$ cat config.mk
export PLATFORM = ihp-sg13g2
export DESIGN_NAME = dec_addr_sequencer_flat
export DESIGN_NICKNAME = d
export VERILOG_FILES = /design/src/rtl/dec_addr_sequencer_if.sv /design/src/rtl/dec_addr_sequencer.sv /design/src/flat_wrapper.sv
export SDC_FILE = /design/constraint.sdc
export NUM_CORES = 1
export LEC_CHECK = 0
export ABC_CLOCK_PERIOD_IN_PS = 1380
export BUFFER_PORTS_ARGS = -buffer_cell sg13g2_buf_2
export CELL_PAD_IN_SITES_DETAIL_PLACEMENT = 1
export CELL_PAD_IN_SITES_GLOBAL_PLACEMENT = 2
export CORE_UTILIZATION = 38
export CTS_BUF_LIST = sg13g2_buf_4 sg13g2_buf_8 sg13g2_buf_16
export CTS_CLUSTER_SIZE = 6
export DETAILED_ROUTE_END_ITERATION = 8
export GPL_TIMING_DRIVEN = 0
export PLACE_DENSITY = 0.83
export SYNTH_ARGS = -nofsm -noshare
export SYNTH_HDL_FRONTEND = slang
export SYNTH_SLANG_ARGS = --single-unit
$ cat constraint.sdc
create_clock -name clk -period 1.38 [get_ports clk]
set_input_delay 0.069 -clock clk [delete_from_list [all_inputs] [get_ports clk]]
set_output_delay 0.069 -clock clk [all_outputs]
set_load 0.05 [all_outputs]
$ cat src/rtl/dec_addr_sequencer_if.sv
// Handshake bundle between a scan controller and dec_addr_sequencer.
// SEQ_DOWN_EN adds the dir (scan direction) signal.
interface dec_addr_sequencer_if;
  logic       start;
  logic       stop;
  logic       hold;
  logic       loop;
`ifdef SEQ_DOWN_EN
  logic       dir;
`endif
  logic [2:0] A;
  logic       a_valid;
  logic       busy;
  logic       done;

`ifdef SEQ_DOWN_EN
  modport master (output start, stop, hold, loop, dir, input A, a_valid, busy, done);
  modport slave  (input start, stop, hold, loop, dir, output A, a_valid, busy, done);
`else
  modport master (output start, stop, hold, loop, input A, a_valid, busy, done);
  modport slave  (input start, stop, hold, loop, output A, a_valid, busy, done);
`endif
endinterface

$ cat src/rtl/dec_addr_sequencer.sv
// Registered select-code sequencer for a 3-to-8 decoder: scans FIRST..LAST, DWELL cycles per code.
// Optional feature macro: SEQ_DOWN_EN (adds dir input for descending scans).
module dec_addr_sequencer #(
  parameter int unsigned DWELL = 4,
  parameter logic [2:0]  FIRST = 3'd0,
  parameter logic [2:0]  LAST  = 3'd7
) (
  input logic                 clk,
  input logic                 rst_n,
  dec_addr_sequencer_if.slave bus
);

  typedef enum logic [1:0] {S_IDLE, S_RUN, S_PAUSE, S_DONE} state_e;

  localparam logic [7:0] DWELL_LAST = 8'(DWELL - 1);

  state_e     state_q, state_d;
  logic [2:0] a_q, a_d;
  logic       a_valid_q, a_valid_d;
  logic       busy_q, busy_d;
  logic       done_q, done_d;
  logic [7:0] dwell_cnt_q, dwell_cnt_d;

  logic       expired;
  logic [2:0] scan_first, scan_term, scan_step, idle_first;

`ifdef SEQ_DOWN_EN
  logic down_q, down_d;

  // Direction is captured only when a scan is launched so a mid-scan change cannot skew it.
  always_comb begin
    down_d = down_q;
    if (state_q == S_IDLE && bus.start && !bus.stop) down_d = bus.dir;
  end

  assign idle_first = bus.dir ? LAST : FIRST;
`else
  logic down_q;
  assign down_q     = 1'b0;
  assign idle_first = FIRST;
`endif

  assign expired    = (dwell_cnt_q == DWELL_LAST);
  assign scan_first = down_q ? LAST  : FIRST;
  assign scan_term  = down_q ? FIRST : LAST;
  assign scan_step  = down_q ? (a_q - 3'd1) : (a_q + 3'd1);

  always_comb begin
    state_d     = state_q;
    a_d         = a_q;
    a_valid_d   = a_valid_q;
    busy_d      = busy_q;
    done_d      = 1'b0;
    dwell_cnt_d = dwell_cnt_q;
    unique case (state_q)
      S_IDLE: begin
        a_valid_d = 1'b0;
        busy_d    = 1'b0;
        if (bus.start && !bus.stop) begin
          state_d     = S_RUN;
          a_d         = idle_first;
          a_valid_d   = 1'b1;
          busy_d      = 1'b1;
          dwell_cnt_d = 8'd0;
        end
      end
      S_RUN, S_PAUSE: begin
        if (bus.stop) begin
          state_d     = S_IDLE;
          a_valid_d   = 1'b0;
          busy_d      = 1'b0;
          dwell_cnt_d = 8'd0;
        end else if (bus.hold) begin
          state_d = S_PAUSE;
        end else begin
          // Leaving PAUSE counts as a live cycle, so each hold cycle costs exactly one cycle.
          state_d = S_RUN;
          if (expired) begin
            dwell_cnt_d = 8'd0;
            if (a_q != scan_term) begin
              a_d = scan_step;
            end else if (bus.loop) begin
              a_d = scan_first;
            end else begin
              state_d   = S_DONE;
              a_valid_d = 1'b0;
              busy_d    = 1'b0;
              done_d    = 1'b1;
            end
          end else begin
            dwell_cnt_d = dwell_cnt_q + 8'd1;
          end
        end
      end
      S_DONE: begin
        state_d   = S_IDLE;
        a_valid_d = 1'b0;
        busy_d    = 1'b0;
      end
      default: begin
        state_d   = S_IDLE;
        a_valid_d = 1'b0;
        busy_d    = 1'b0;
      end
    endcase
  end

  always_ff @(posedge clk) begin
    if (!rst_n) begin
      state_q     <= S_IDLE;
      a_q         <= FIRST;
      a_valid_q   <= 1'b0;
      busy_q      <= 1'b0;
      done_q      <= 1'b0;
      dwell_cnt_q <= 8'd0;
    end else begin
      state_q     <= state_d;
      a_q         <= a_d;
      a_valid_q   <= a_valid_d;
      busy_q      <= busy_d;
      done_q      <= done_d;
      dwell_cnt_q <= dwell_cnt_d;
    end
  end

`ifdef SEQ_DOWN_EN
  always_ff @(posedge clk) begin
    if (!rst_n) down_q <= 1'b0;
    else        down_q <= down_d;
  end
`endif

  assign bus.A       = a_q;
  assign bus.a_valid = a_valid_q;
  assign bus.busy    = busy_q;
  assign bus.done    = done_q;

endmodule

$ cat src/flat_wrapper.sv
// flat-port wrapper written by rule: the top's interface ports become plain ports
module dec_addr_sequencer_flat 
#(
  parameter int unsigned DWELL = 4,
  parameter logic [2:0]  FIRST = 3'd0,
  parameter logic [2:0]  LAST  = 3'd7
)
  (clk, rst_n, bus_start, bus_stop, bus_hold, bus_loop, bus_A, bus_a_valid, bus_busy, bus_done);
  dec_addr_sequencer_if bus_i ();
  input logic clk;
  input logic rst_n;
  input wire logic [$bits(bus_i.start)-1:0] bus_start;
  input wire logic [$bits(bus_i.stop)-1:0] bus_stop;
  input wire logic [$bits(bus_i.hold)-1:0] bus_hold;
  input wire logic [$bits(bus_i.loop)-1:0] bus_loop;
  output wire logic [$bits(bus_i.A)-1:0] bus_A;
  output wire logic [$bits(bus_i.a_valid)-1:0] bus_a_valid;
  output wire logic [$bits(bus_i.busy)-1:0] bus_busy;
  output wire logic [$bits(bus_i.done)-1:0] bus_done;
  assign bus_i.start = bus_start;
  assign bus_i.stop = bus_stop;
  assign bus_i.hold = bus_hold;
  assign bus_i.loop = bus_loop;
  assign bus_A = bus_i.A;
  assign bus_a_valid = bus_i.a_valid;
  assign bus_busy = bus_i.busy;
  assign bus_done = bus_i.done;
  dec_addr_sequencer #(.DWELL(DWELL), .FIRST(FIRST), .LAST(LAST)) u_core (.clk(clk), .rst_n(rst_n), .bus(bus_i));
endmodule
# After elaboration in Yosys (flattened, before gate mapping)
# Index checks and enable logic that the tools add are counted.
[classes] mux=27 eq_ne=14 n_reduce_logical=9 bitwise_logic=3 addsub=2
[ops] op="8-bit 2-to-1 mux" n=4
[ops] op="3-bit 2-to-1 mux" n=6
[ops] op="8-bit case mux with 2 select lines" n=1
[ops] op="2-bit 2-to-1 mux" n=6
[ops] op="3-bit inequality test (second input constant)" n=4
[ops] op="8-bit by 1-bit adder with 8-bit output (second input constant)" n=1
[ops] op="8-bit by 2-bit equality test with 1-bit output (second input constant)" n=1
[ops] op="1-bit 2-to-1 mux" n=7
[ops] op="3-bit by 2-bit inequality test with 1-bit output (second input constant)" n=2
[ops] op="2-bit case mux with 3 select lines" n=1
[ops] op="3-bit case mux with 2 select lines" n=1
[ops] op="6-bit AND reduction" n=1
[ops] op="6-bit OR reduction" n=1
[ops] op="2-bit equality test (second input constant)" n=2
[ops] op="2-bit by 1-bit inequality test with 1-bit output (second input constant)" n=2
[ops] op="2-bit inequality test (second input constant)" n=2
[ops] op="4-bit AND reduction" n=1
[ops] op="3-bit by 1-bit adder with 3-bit output (second input constant)" n=1
[ops] op="1-bit inverter" n=3
[ops] op="1-bit case mux with 3 select lines" n=1
[ops] op="3-bit AND reduction" n=1
[ops] op="2-bit by 1-bit equality test with 1-bit output (second input constant)" n=1
[ops] op="2-bit logical NOT" n=1
[ops] op="2-bit nonzero test" n=1
[ops] op="other kinds (3)" n=3
[word_totals] reg_bits=15 input_bits=6

# Longest topological paths before layout
# Gate-level depths: netlist (run 1).
[logic_depth] ltp_word=6 mapped_depth=5

# Least setup slack after synthesis (run 1)
# No wires, ideal clock.
[synth_timing] path_type="reg2reg" start="register u_core.a_q[1] (netlist: u_core.bus.A[1])" end="register u_core.a_q[0] (netlist: u_core.bus.A[0])" required_ps=1261 n_path_buf=0 arrival_ps=942 setup_time_ps=119 stages_incl_launch_ff=5 path_slack_ps=319 cell_sequence="dfrbpq_1 > and2_1 > a221oi_1 > and3_1 > mux2_1"
[synth_between] elab_chain_len=6 elab_cells_between_ends=8
[synth_rtl] item="start, declared" line="dec_addr_sequencer.sv:18" text="logic [2:0] a_q, a_d;"
[synth_rtl] item="start signal, assigned" line="dec_addr_sequencer.sv:111" text="a_q <= FIRST;"
[synth_rtl] item="start signal, assigned" line="dec_addr_sequencer.sv:118" text="a_q <= a_d;"
[synth_rtl] item="3-bit inequality test *" line="dec_addr_sequencer.sv:80" text="if (a_q != scan_term) begin"
[synth_rtl] item="3-bit 2-to-1 mux" line="dec_addr_sequencer.sv:80"
[synth_rtl] item="3-bit 2-to-1 mux" line="dec_addr_sequencer.sv:78" text="if (expired) begin"
[synth_rtl] item="3-bit 2-to-1 mux" line="dec_addr_sequencer.sv:73" text="end else if (bus.hold) begin"
[synth_rtl] item="3-bit 2-to-1 mux" line="dec_addr_sequencer.sv:68" text="if (bus.stop) begin"
[synth_rtl] item="3-bit case mux with 2 select lines" line="dec_addr_sequencer.sv:55" text="unique case (state_q)"
# Every way passes the cells marked *; elsewhere a longest branch is shown, timed or not. The select of a mux whose other input is x is not followed.
# A chain may end at the register's enable or synchronous reset.

# Worst setup path in the final report (run 1)
[layout_timing] start="register u_core.state_q[1]" end="register u_core.dwell_cnt_q[6]"
[layout_between] elab_chain_len=4 elab_cells_between_ends=9
[layout_rtl] item="start, declared" line="dec_addr_sequencer.sv:17" text="state_e state_q, state_d;"
[layout_rtl] item="start signal, assigned" line="dec_addr_sequencer.sv:117" text="state_q <= state_d;"
[layout_rtl] item="2-bit by 1-bit equality test with 1-bit output or 2-bit equality test (tied branches)" line="dec_addr_sequencer.sv:55"
[layout_rtl] item="2-bit OR reduction" line="dec_addr_sequencer.sv:55"
[layout_rtl] item="3-bit inequality test (no line) or 2-bit nonzero test (tied branches)"
[layout_rtl] item="3-bit AND reduction (no line)"
[layout_rtl] item="end signal, assigned" line="dec_addr_sequencer.sv:122" text="dwell_cnt_q <= dwell_cnt_d;"
[layout_rtl] item="end, declared" line="dec_addr_sequencer.sv:22" text="logic [7:0] dwell_cnt_q, dwell_cnt_d;"
# Parallel ways exist; a longest one is shown, timed or not.

==> flow_summary_export.csv, run 1 <==
group,metric,value,unit
sta,slew_headroom,89.0,%
cells_and_area,area_growth,19.4,%
global_route,grt_use_total,5.12,%
setup_path,r2r_slack,0.11,ns
routing,wl_metal2,2.27,mm
routing,totalWireLength,3.81,mm
clock_tree,clkLatencyLatePin,0.18,ns
sta,whs,0.0879,ns
clock_tree,tritoncts,"done",
clock_tree,clock_sinks,15,
floorplanning,die_h,105,um
setup_path,cpMaxStageDelayCell,"dfrbpq_1",
floorplanning,taps,0,
logic_synthesis,syn_area,1850,um2
worst_hold_path,hold_path_class,"in -> reg",
clock_tree,cts_buffers,5,
routing,ant_nets,0,
logic_synthesis,synth_seq_cells,15,
sta,drv_fanout,0,
placement,placed_area,2060,um2
setup_path,required,1.44,ns
placement,dp.cells,150,
power_and_ir_drop,leakage,148,nW
sta,setup_viol,0,
power_and_ir_drop,internal_power,0.760,mW
setup_path,r2r-start,"u_core.state_q[1]",
floorplanning,num_rows,18,
routing,wl_metal3,1.42,mm
sta,fmax,0.786,GHz
sta,tightest_slew,0.277,ns
sta,period_minus_slack,1.27,ns
logic_synthesis,synth.avg_cell_area,14.9,um2
logic_synthesis,synthFlopType,"dfrbpq_1",
cells_and_area,multiInputGateArea,989,um2
setup_path,crit_fanout,8,
global_route,grt_pass1_wl,5.95,mm
power_and_ir_drop,ir_worst_vdd,3850,uV
setup_path,arrival,1.33,ns
setup_path,cp_top_family,"compound AO/OA/AOI/OAI gates",
floorplanning,die-area,11000,um2
power_and_ir_drop,p_comb_share,8.5,%
floorplanning,io_pins,12,
setup_path,startpoint_type,"flip-flop",
routing,via_per_inst,6.10,
power_and_ir_drop,p_sw,0.155,mW
cells_and_area,antenna_cells,0,
power_and_ir_drop,total_power,0.915,mW
routing,drc,0,
setup_path,startpoint,"u_core.state_q[1]",
sta,finalCritPeriodShare,92.2,%
floorplanning,coreArea,4700,um2
clock_tree,clock_path_buffers,2,
cells_and_area,fin_cells,162,
setup_path,crit_chain,"buf_16 -> buf_1 -> xnor2_1 -> nor2_1 -> a221oi_1 -> a21oi_1",
routing,avgRoutedWirePerCell,23.5,um
placement,gp_congestion,0.436,
power_and_ir_drop,swShare,16.9,%
logic_synthesis,seq_area_frac_synth,39.7,%
global_route,grt_max_degree,9,
cells_and_area,design_area,2210,um2
power_and_ir_drop,seqPwrFrac,65.1,%
setup_path,crit_path_end_kind,"flip-flop",
power_and_ir_drop,p_per_area,414,nW/um2
placement,dpl.hpwl,2.85,mm
sta,hold_viol_final,0,
floorplanning,start_util,39.3,%
floorplanning,fp.dieW,105,um
clock_tree,clockRootBuffer,"buf_4",
cells_and_area,fillCellCount,350,
routing,vias,988,
global_route,grt_overflow,0,
setup_path,timing.critical_path.buf_inv,2,
routing,detail_route.first_pass.iterations,4,
job,max_cap_violations,0,
cells_and_area,final_nets,169,
sta,slew_violations,0,
setup_path,setup.worst_path.end,"u_core.dwell_cnt_q[6]",
sta,skew,0.00132,ns
clock_tree,h-tree-depth,2,
logic_synthesis,ys_types,29,
outcome,status,"complete, no violations",
cells_and_area,drive_above_1_share,14.2,%
routing,drtIter0Drc,82,
setup_path,critPathMaxStageDelay,0.21,ns
routing,routed-wl-metal4,118,um
cells_and_area,ff_latch_area,735,um2
setup_path,r2r_cells,6,
power_and_ir_drop,clkPwrFrac,26.4,%
logic_synthesis,yosysWarnings,1,
setup_path,r2r_end,"u_core.dwell_cnt_q[6]",
placement,port_buffers,10,
global_route,antenna_found_initial,0,
clock_tree,clkSlewWorstSetupHoldPaths,0.04,ns
setup_path,criticalPathCategory,"reg -> reg",
global_route,grt_pass1_vias,938,
logic_synthesis,syn_inst,124,
setup_path,path_depth,6,
## sequential cells by signal, indices dropped and copies added, names as in the netlist
register	flops
u_core.bus.busy	1
u_core.bus.done	1
u_core.dwell_cnt_q	8
u_core.bus.A	3
u_core.state_q	2
## worst reg2reg max path, stage by stage, from the launching register on
cell      delay, ns
dfrbpq_1       0.21
buf_16         0.09
buf_1          0.15
xnor2_1        0.21
nor2_1         0.16
a221oi_1       0.21
a21oi_1        0.10
## repair_timing
action,CTS,global route
gates resized for setup,1,0
hold buffers,0,0
setup endpoints to repair,3,8
pin swaps,1,3
setup buffers,1,5
## Yosys cell counts (all sizes together), types with 3 or more instances
master  number  share of area [%]
a21oi       11                5.4
a221oi       5                3.9
and2         4                2.0
buf          4                4.6
dfrbpq      15                 40
inv          8                2.4
mux2         5                4.9
nand2        6                2.4
nand2b       6                2.9
nand3        4                2.0
nand3b       3                2.1
nand4        4                2.4
nor2         8                3.1
nor2b        9                4.6
nor3         6                2.9
nor4         5                2.9
o21ai        9                4.4
or2          4                2.0
## power groups by stage
stage	clock [mW]	combinational [mW]	sequential, mW
detailed placement	0	0.0659	0.601
finish	0.242	0.0778	0.595
global placement	0	0.0640	0.601
global route	0.270	0.0853	0.595
floorplan	0	0.0441	0.603
CTS	0.250	0.0679	0.595
## through the flow
stage | setup slack [ns] | utilization [%] | setup TNS (ns)
after floorplan | 0.319 | - | 0
after global placement | 0.241 | 43.4 | 0
after detailed placement | -0.0179 | 43.7 | -0.0324
after CTS | 0.0401 | 45.8 | 0
after global routing | -0.0208 | 47.0 | -0.0271
final | 0.108 | 47.0 | 0
## cells by family after synthesis
family,Yosys count,synth area share (%)
multiplexers,5,4.91
XOR/XNOR,2,1.57
buffers and inverters,12,6.97
flip-flops,15,39.7
AO/OA/AOI/OAI,27,14.9
other,1,0.393
AND/OR/NAND/NOR,62,31.5
## worst min path at each step
stage / start / to / slack [ns] / cells past startpoint
2_1_floorplan: bus_stop / u_core.state_q[0] / 0.13 / 1
3_3_place_gp: bus_stop / u_core.state_q[0] / 0.26 / 2
3_5_place_dp: bus_stop / u_core.state_q[0] / 0.28 / 2
4_1_cts: bus_stop / u_core.state_q[0] / 0.08 / 2
5_1_grt: bus_stop / u_core.state_q[0] / 0.08 / 2
6_report: bus_stop / u_core.state_q[0] / 0.09 / 2
## layer usage
metal / vias up / part of all wire [%] / GRT usage [%]
Metal5: - / 0.10 / 0
Metal3: 23 / 37 / 6.45
Metal4: 2 / 3.1 / 0
Metal2: 447 / 60 / 15.2
Metal1: 516 / - / -
## layout by cell type, fill, tap and decap left out
master,count
dfrbpq_1,15
tiehi,15
buf_2,13
a21oi_1,11
inv_1,9
o21ai_1,9
nor2_1,8
nor2b_1,8
nand2b_1,6
nor3_1,6
nand2_1,6
buf_1,6
a221oi_1,5
mux2_1,5
buf_4,5
nand4_1,4
or2_1,4
and2_1,4
nand3_1,4
nor4_1,4
nand3b_1,3
buf_8,2
a22oi_1,2
and4_1,1
buf_16,1
xnor2_1,1
nor2b_2,1
xor2_1,1
nor4_2,1
or4_1,1
and3_1,1
## cell type report
class | count | share of cell area [%]
Tie cell | 15 | 4.93
Clock buffer | 5 | 3.29
Buffer | 4 | 3.86
Sequential cell | 15 | 33.3
Inverter | 8 | 1.97
Timing Repair Buffer | 18 | 7.64
Multi-Input combinational cell | 96 | 44.8
Clock inverter | 1 | 0.247
(Power assumes the default switching activity.)
==> inputs of run 2 (changes only) <==
--- a/config.mk
+++ b/config.mk
@@ -15,6 +15,7 @@
 export DETAILED_ROUTE_END_ITERATION = 8
 export GPL_TIMING_DRIVEN = 0
 export PLACE_DENSITY = 0.83
+export SKIP_CTS_REPAIR_TIMING = 1
 export SYNTH_ARGS = -nofsm -noshare
 export SYNTH_HDL_FRONTEND = slang
 export SYNTH_SLANG_ARGS = --single-unit
==> constraint.sdc (replaced) <==
create_clock -name clk -period 1.38 [get_ports clk]
set_input_delay 0.138 -clock clk [delete_from_list [all_inputs] [get_ports clk]]
set_output_delay 0.138 -clock clk [all_outputs]
set_load 0.05 [all_outputs]
==> run 2 against run 1 <==
Setup slack worse by 0.0042 ns. Sequential share of layout area rose by 0.39 points. Final area fell by 1.2%. Clock skew fell by 0.00058 ns. Combinational power down 4.4%. Wire length shrank 2.1%. Largest power group unchanged.
==> flow_summary_export.csv, run 2 (synthesis results as in run 1) <==
group,metric,value,unit
routing,wl_metal2,2.23,mm
power_and_ir_drop,ir_worst_vdd,3810,uV
power_and_ir_drop,leakage,148,nW
cells_and_area,drive_above_1_share,13.6,%
routing,drtIter0Drc,56,
routing,vias,972,
setup_path,required,1.45,ns
sta,finalCritPeriodShare,92.5,%
cells_and_area,area_growth,18.1,%
worst_hold_path,hold_path_class,"in -> reg",
sta,drv_fanout,0,
sta,tightest_slew,0.351,ns
cells_and_area,final_cell_mix,"15 x dfrbpq_1, 15 x tiehi, 14 x buf_2",
floorplanning,io_pins,12,
global_route,grt_overflow,0,
clock_tree,h-tree-depth,2,
sta,whs,0.155,ns
clock_tree,clock_path_buffers,2,
sta,slew_headroom,86.0,%
setup_path,crit_path_end_kind,"flip-flop",
routing,via_per_inst,6.00,
cells_and_area,regMostFlops,"u_core.dwell_cnt_q",
clock_tree,clkLatencyLatePin,0.18,ns
global_route,grt_pass1_vias,930,
routing,drc,0,
setup_path,r2r_cells,7,
power_and_ir_drop,p_per_area,417,nW/um2
floorplanning,start_util,39.3,%
floorplanning,num_rows,18,
floorplanning,die-area,11000,um2
routing,routed-wl-metal4,109,um
setup_path,criticalPathCategory,"reg -> reg",
cells_and_area,fin_util,46.4,%
sta,setup_viol,0,
setup_path,critPathMaxStageDelay,0.21,ns
routing,ant_nets,0,
cells_and_area,largest_reg_flops,8,
setup_path,arrival,1.34,ns
routing,avgRoutedWirePerCell,23.0,um
sta,skew,0.000739,ns
outcome,status,"complete, no violations",
setup_path,path_common_cell,"buf_2",
routing,wl_metal3,1.39,mm
floorplanning,fp.dieW,105,um
placement,gp_congestion,0.436,
clock_tree,cts_buffers,5,
global_route,grt_use_total,5.07,%
floorplanning,die_h,105,um
sta,slew_violations,0,
job,max_cap_violations,0,
sta,period_minus_slack,1.28,ns
placement,port_buffers,10,
clock_tree,clkSlewWorstSetupHoldPaths,0.04,ns
sta,hold_viol_final,0,
floorplanning,coreArea,4700,um2
placement,dpl.hpwl,2.85,mm
setup_path,crit_fanout,8,
routing,detail_route.first_pass.iterations,4,
clock_tree,clockRootBuffer,"buf_4",
setup_path,startpoint_type,"flip-flop",
cells_and_area,final_nets,169,
floorplanning,taps,0,
clock_tree,tritoncts,"done",
global_route,grt_max_degree,9,
cells_and_area,antenna_cells,0,
sta,fmax,0.783,GHz
sta,rsz0062_at_grt,"no",
setup_path,cpMaxStageDelayCell,"dfrbpq_1",
setup_path,crit_chain,"buf_16 -> buf_2 -> or2_1 -> o21ai_1 -> buf_2 -> nor3_1 -> mux2_1",
sta,setup_tns,0,ns
global_route,antenna_found_initial,0,
global_route,grt_pass1_wl,5.90,mm
clock_tree,clock_sinks,15,
worst_hold_path,hold_depth,2,
routing,totalWireLength,3.73,mm
-- run 2: metal layers --
layer / global-route usage (%) / vias to the layer above / share of wire, %
Metal4: 0 / 0 / 2.9
Metal5: 0 / - / 0
Metal1: - / 516 / -
Metal2: 15.1 / 433 / 60
Metal3: 6.35 / 23 / 37
-- run 2: power by group --
| part | switching [mW] | internal [mW] |
|---|---|---|
| combinational | 0.0439 | 0.0305 |
| clock | 0.106 | 0.135 |
| sequential | 0.00261 | 0.592 |
| total | 0.152 | 0.758 |
-- run 2: per-stage QoR --
stage	cell area (um2)	total power, mW	setup WS [ns]	cells
final	2180	0.910	0.104	162
after global routing	2180	0.946	0.0179	162
after CTS	2130	0.911	-0.0339	156
after detailed placement	2060	0.667	-0.0179	150
after global placement	2040	0.665	0.185	148
after floorplan	1950	0.647	0.319	138
-- run 2: layout make-up --
| cell class | count | area (um2) |
|---|---|---|
| Buffer | 4 | 85.3 |
| Clock buffer | 5 | 72.6 |
| Clock inverter | 1 | 5.44 |
| Fill cell | 357 | 2520 |
| Inverter | 8 | 43.5 |
| Multi-Input combinational cell | 96 | 978 |
| Sequential cell | 15 | 735 |
| Tie cell | 15 | 109 |
| Timing Repair Buffer | 18 | 154 |
-- run 2: critical path: cells and delay by family, from the launching register on --
| kind | cells | cell delay [ns] |
|---|---|---|
| AO/OA/AOI/OAI | 1 | 0.15 |
| flip-flops | 1 | 0.21 |
| buffers and inverters | 3 | 0.33 |
| multiplexers | 1 | 0.20 |
| AND/OR/NAND/NOR | 2 | 0.26 |
-- run 2: path summary, 6_finish.rpt --
kind / startpoint / end / slack, ns
worst max register to register: u_core.state_q[1] / u_core.dwell_cnt_q[1] / 0.10
worst min-delay path: bus_stop / u_core.state_q[0] / 0.15
worst max-delay path: u_core.state_q[1] / u_core.dwell_cnt_q[1] / 0.10
worst min register to register: u_core.bus.busy / u_core.bus.busy / 0.32
==> inputs of run 3 (changes only) <==
--- a/config.mk
+++ b/config.mk
@@ -14,7 +14,7 @@
 export CTS_CLUSTER_SIZE = 6
 export DETAILED_ROUTE_END_ITERATION = 8
 export GPL_TIMING_DRIVEN = 0
-export PLACE_DENSITY = 0.83
+export PLACE_DENSITY_LB_ADDON = 0.1
 export SKIP_CTS_REPAIR_TIMING = 1
 export SYNTH_ARGS = -nofsm -noshare
 export SYNTH_HDL_FRONTEND = slang
==> run 3 against run 2 <==
Cell count is 0.62% lower. Combinational power is 3.1% higher. Non-clock buffer count shrank 1. Final area grew 0.67%. Flip-flop and latch count is the same. Hold slack improved by 0.0093 ns. Wire length is 0.80% higher. Critical endpoint is now u_core.dwell_cnt_q[7]. Maximum frequency down 0.15%. Largest power group unchanged. Via count fell by 0.10%. First-iteration DRC count is 46% higher.
==> flow_summary_export.csv, run 3 (synthesis results as in run 1) <==
group,metric,value,unit
cells_and_area,fin_cells,161,
clock_tree,clock_path_buffers,2,
worst_hold_path,hold_path_class,"in -> reg",
power_and_ir_drop,p_per_area,416,nW/um2
routing,totalWireLength,3.76,mm
power_and_ir_drop,total_power,0.913,mW
sta,tightest_slew,0.287,ns
sta,fmax,0.782,GHz
global_route,grt_pass1_wl,5.78,mm
setup_path,arrival,1.35,ns
clock_tree,h-tree-depth,2,
floorplanning,fp.dieW,105,um
routing,drtIter0Drc,82,
sta,finalCritPeriodShare,92.6,%
setup_path,startpoint_type,"flip-flop",
floorplanning,start_util,39.3,%
floorplanning,io_pins,12,
clock_tree,clkLatencyLatePin,0.19,ns
routing,drc,0,
cells_and_area,drive_above_1_share,14.3,%
power_and_ir_drop,leakage,150,nW
floorplanning,die-area,11000,um2
job,max_cap_violations,0,
sta,drv_fanout,0,
setup_path,criticalPathCategory,"reg -> reg",
sta,slew_violations,0,
cells_and_area,regMostFlops,"u_core.dwell_cnt_q",
global_route,grt_pass1_vias,946,
sta,hold_viol_final,0,
setup_path,cp_top_family,"buffers and inverters",
floorplanning,die_h,105,um
clock_tree,clock_sinks,15,
clock_tree,cts_buffers,5,
routing,via_per_inst,6.03,
routing,avgRoutedWirePerCell,23.3,um
global_route,grt_use_total,4.94,%
floorplanning,num_rows,18,
outcome,status,"complete, no violations",
setup_path,crit_chain,"buf_16 -> buf_1 -> or2_1 -> o21ai_1 -> buf_8 -> nor4_1 -> mux2_1",
global_route,antenna_found_initial,0,
global_route,grt_overflow,0,
power_and_ir_drop,ir_worst_vdd,2670,uV
setup_path,timing.critical_path.buf_inv,3,
setup_path,required,1.45,ns
routing,detail_route.first_pass.iterations,4,
sta,period_minus_slack,1.28,ns
placement,port_buffers,10,
cells_and_area,fin_util,46.7,%
sta,setup_tns,0,ns
floorplanning,coreArea,4700,um2
global_route,grt_max_degree,9,
placement,dp.cells,150,
placement,dpl.hpwl,2.73,mm
setup_path,crit_path_end_kind,"flip-flop",
sta,slew_headroom,88.6,%
sta,setup_viol,0,
sta,rsz0062_at_grt,"no",
routing,ant_nets,0,
cells_and_area,final_nets,168,
setup_path,crit_fanout,8,
setup_path,cpMaxStageDelayCell,"dfrbpq_1",
clock_tree,clockRootBuffer,"buf_4",
routing,vias,971,
setup_path,critPathMaxStageDelay,0.21,ns
cells_and_area,final_cell_mix,"15 x dfrbpq_1, 15 x tiehi, 13 x buf_2",
cells_and_area,area_growth,18.8,%
placement,gp_congestion,0.436,
cells_and_area,antenna_cells,0,
sta,skew,0.00306,ns
clock_tree,clkSlewWorstSetupHoldPaths,0.04,ns
cells_and_area,largest_reg_flops,8,
floorplanning,taps,0,
clock_tree,tritoncts,"done",
==> run 3: layout make-up <==
type,instances,area (um2)
buffer,4,85.3
clock buffer,5,72.6
clock inverter,1,5.44
fill,350,2510
inverter,8,43.5
multi-input combinational,96,985
sequential,15,735
tie,15,109
timing repair buffer,17,161
==> run 3: stage by stage <==
stage	setup WS, ns	hold WS (ns)	instance area, um2
detailed placement	-0.0488	0.314	2060
global route	0.0262	0.152	2200
floorplan	0.319	0.197	1950
global placement	0.214	0.305	2040
CTS	-0.0652	0.143	2130
finish	0.102	0.164	2200
==> run 3: worst paths after layout <==
kind	cells past startpoint	endpoint	start	slack [ns]
hold reg to reg	2	u_core.bus.busy	u_core.bus.busy	0.32
hold / removal	2	u_core.state_q[0]	bus_stop	0.16
setup reg to reg	7	u_core.dwell_cnt_q[7]	u_core.state_q[1]	0.10
setup / recovery	7	u_core.dwell_cnt_q[7]	u_core.state_q[1]	0.10
==> run 3: routing by layer <==
layer	part of all wire, %	global-route usage, %	vias up	wire, um
Metal1	-	-	515	-
Metal2	60	13.6	445	2240
Metal3	39	7.01	11	1480
Metal4	1.0	0	0	39
Metal5	0	0	-	0
==> run 3: power breakdown <==
part / total, mW / internal (mW) / switching (mW)
Sequential: 0.595 / 0.593 / 0.00245
Clock: 0.242 / 0.135 / 0.107
Combinational: 0.0767 / 0.0322 / 0.0445
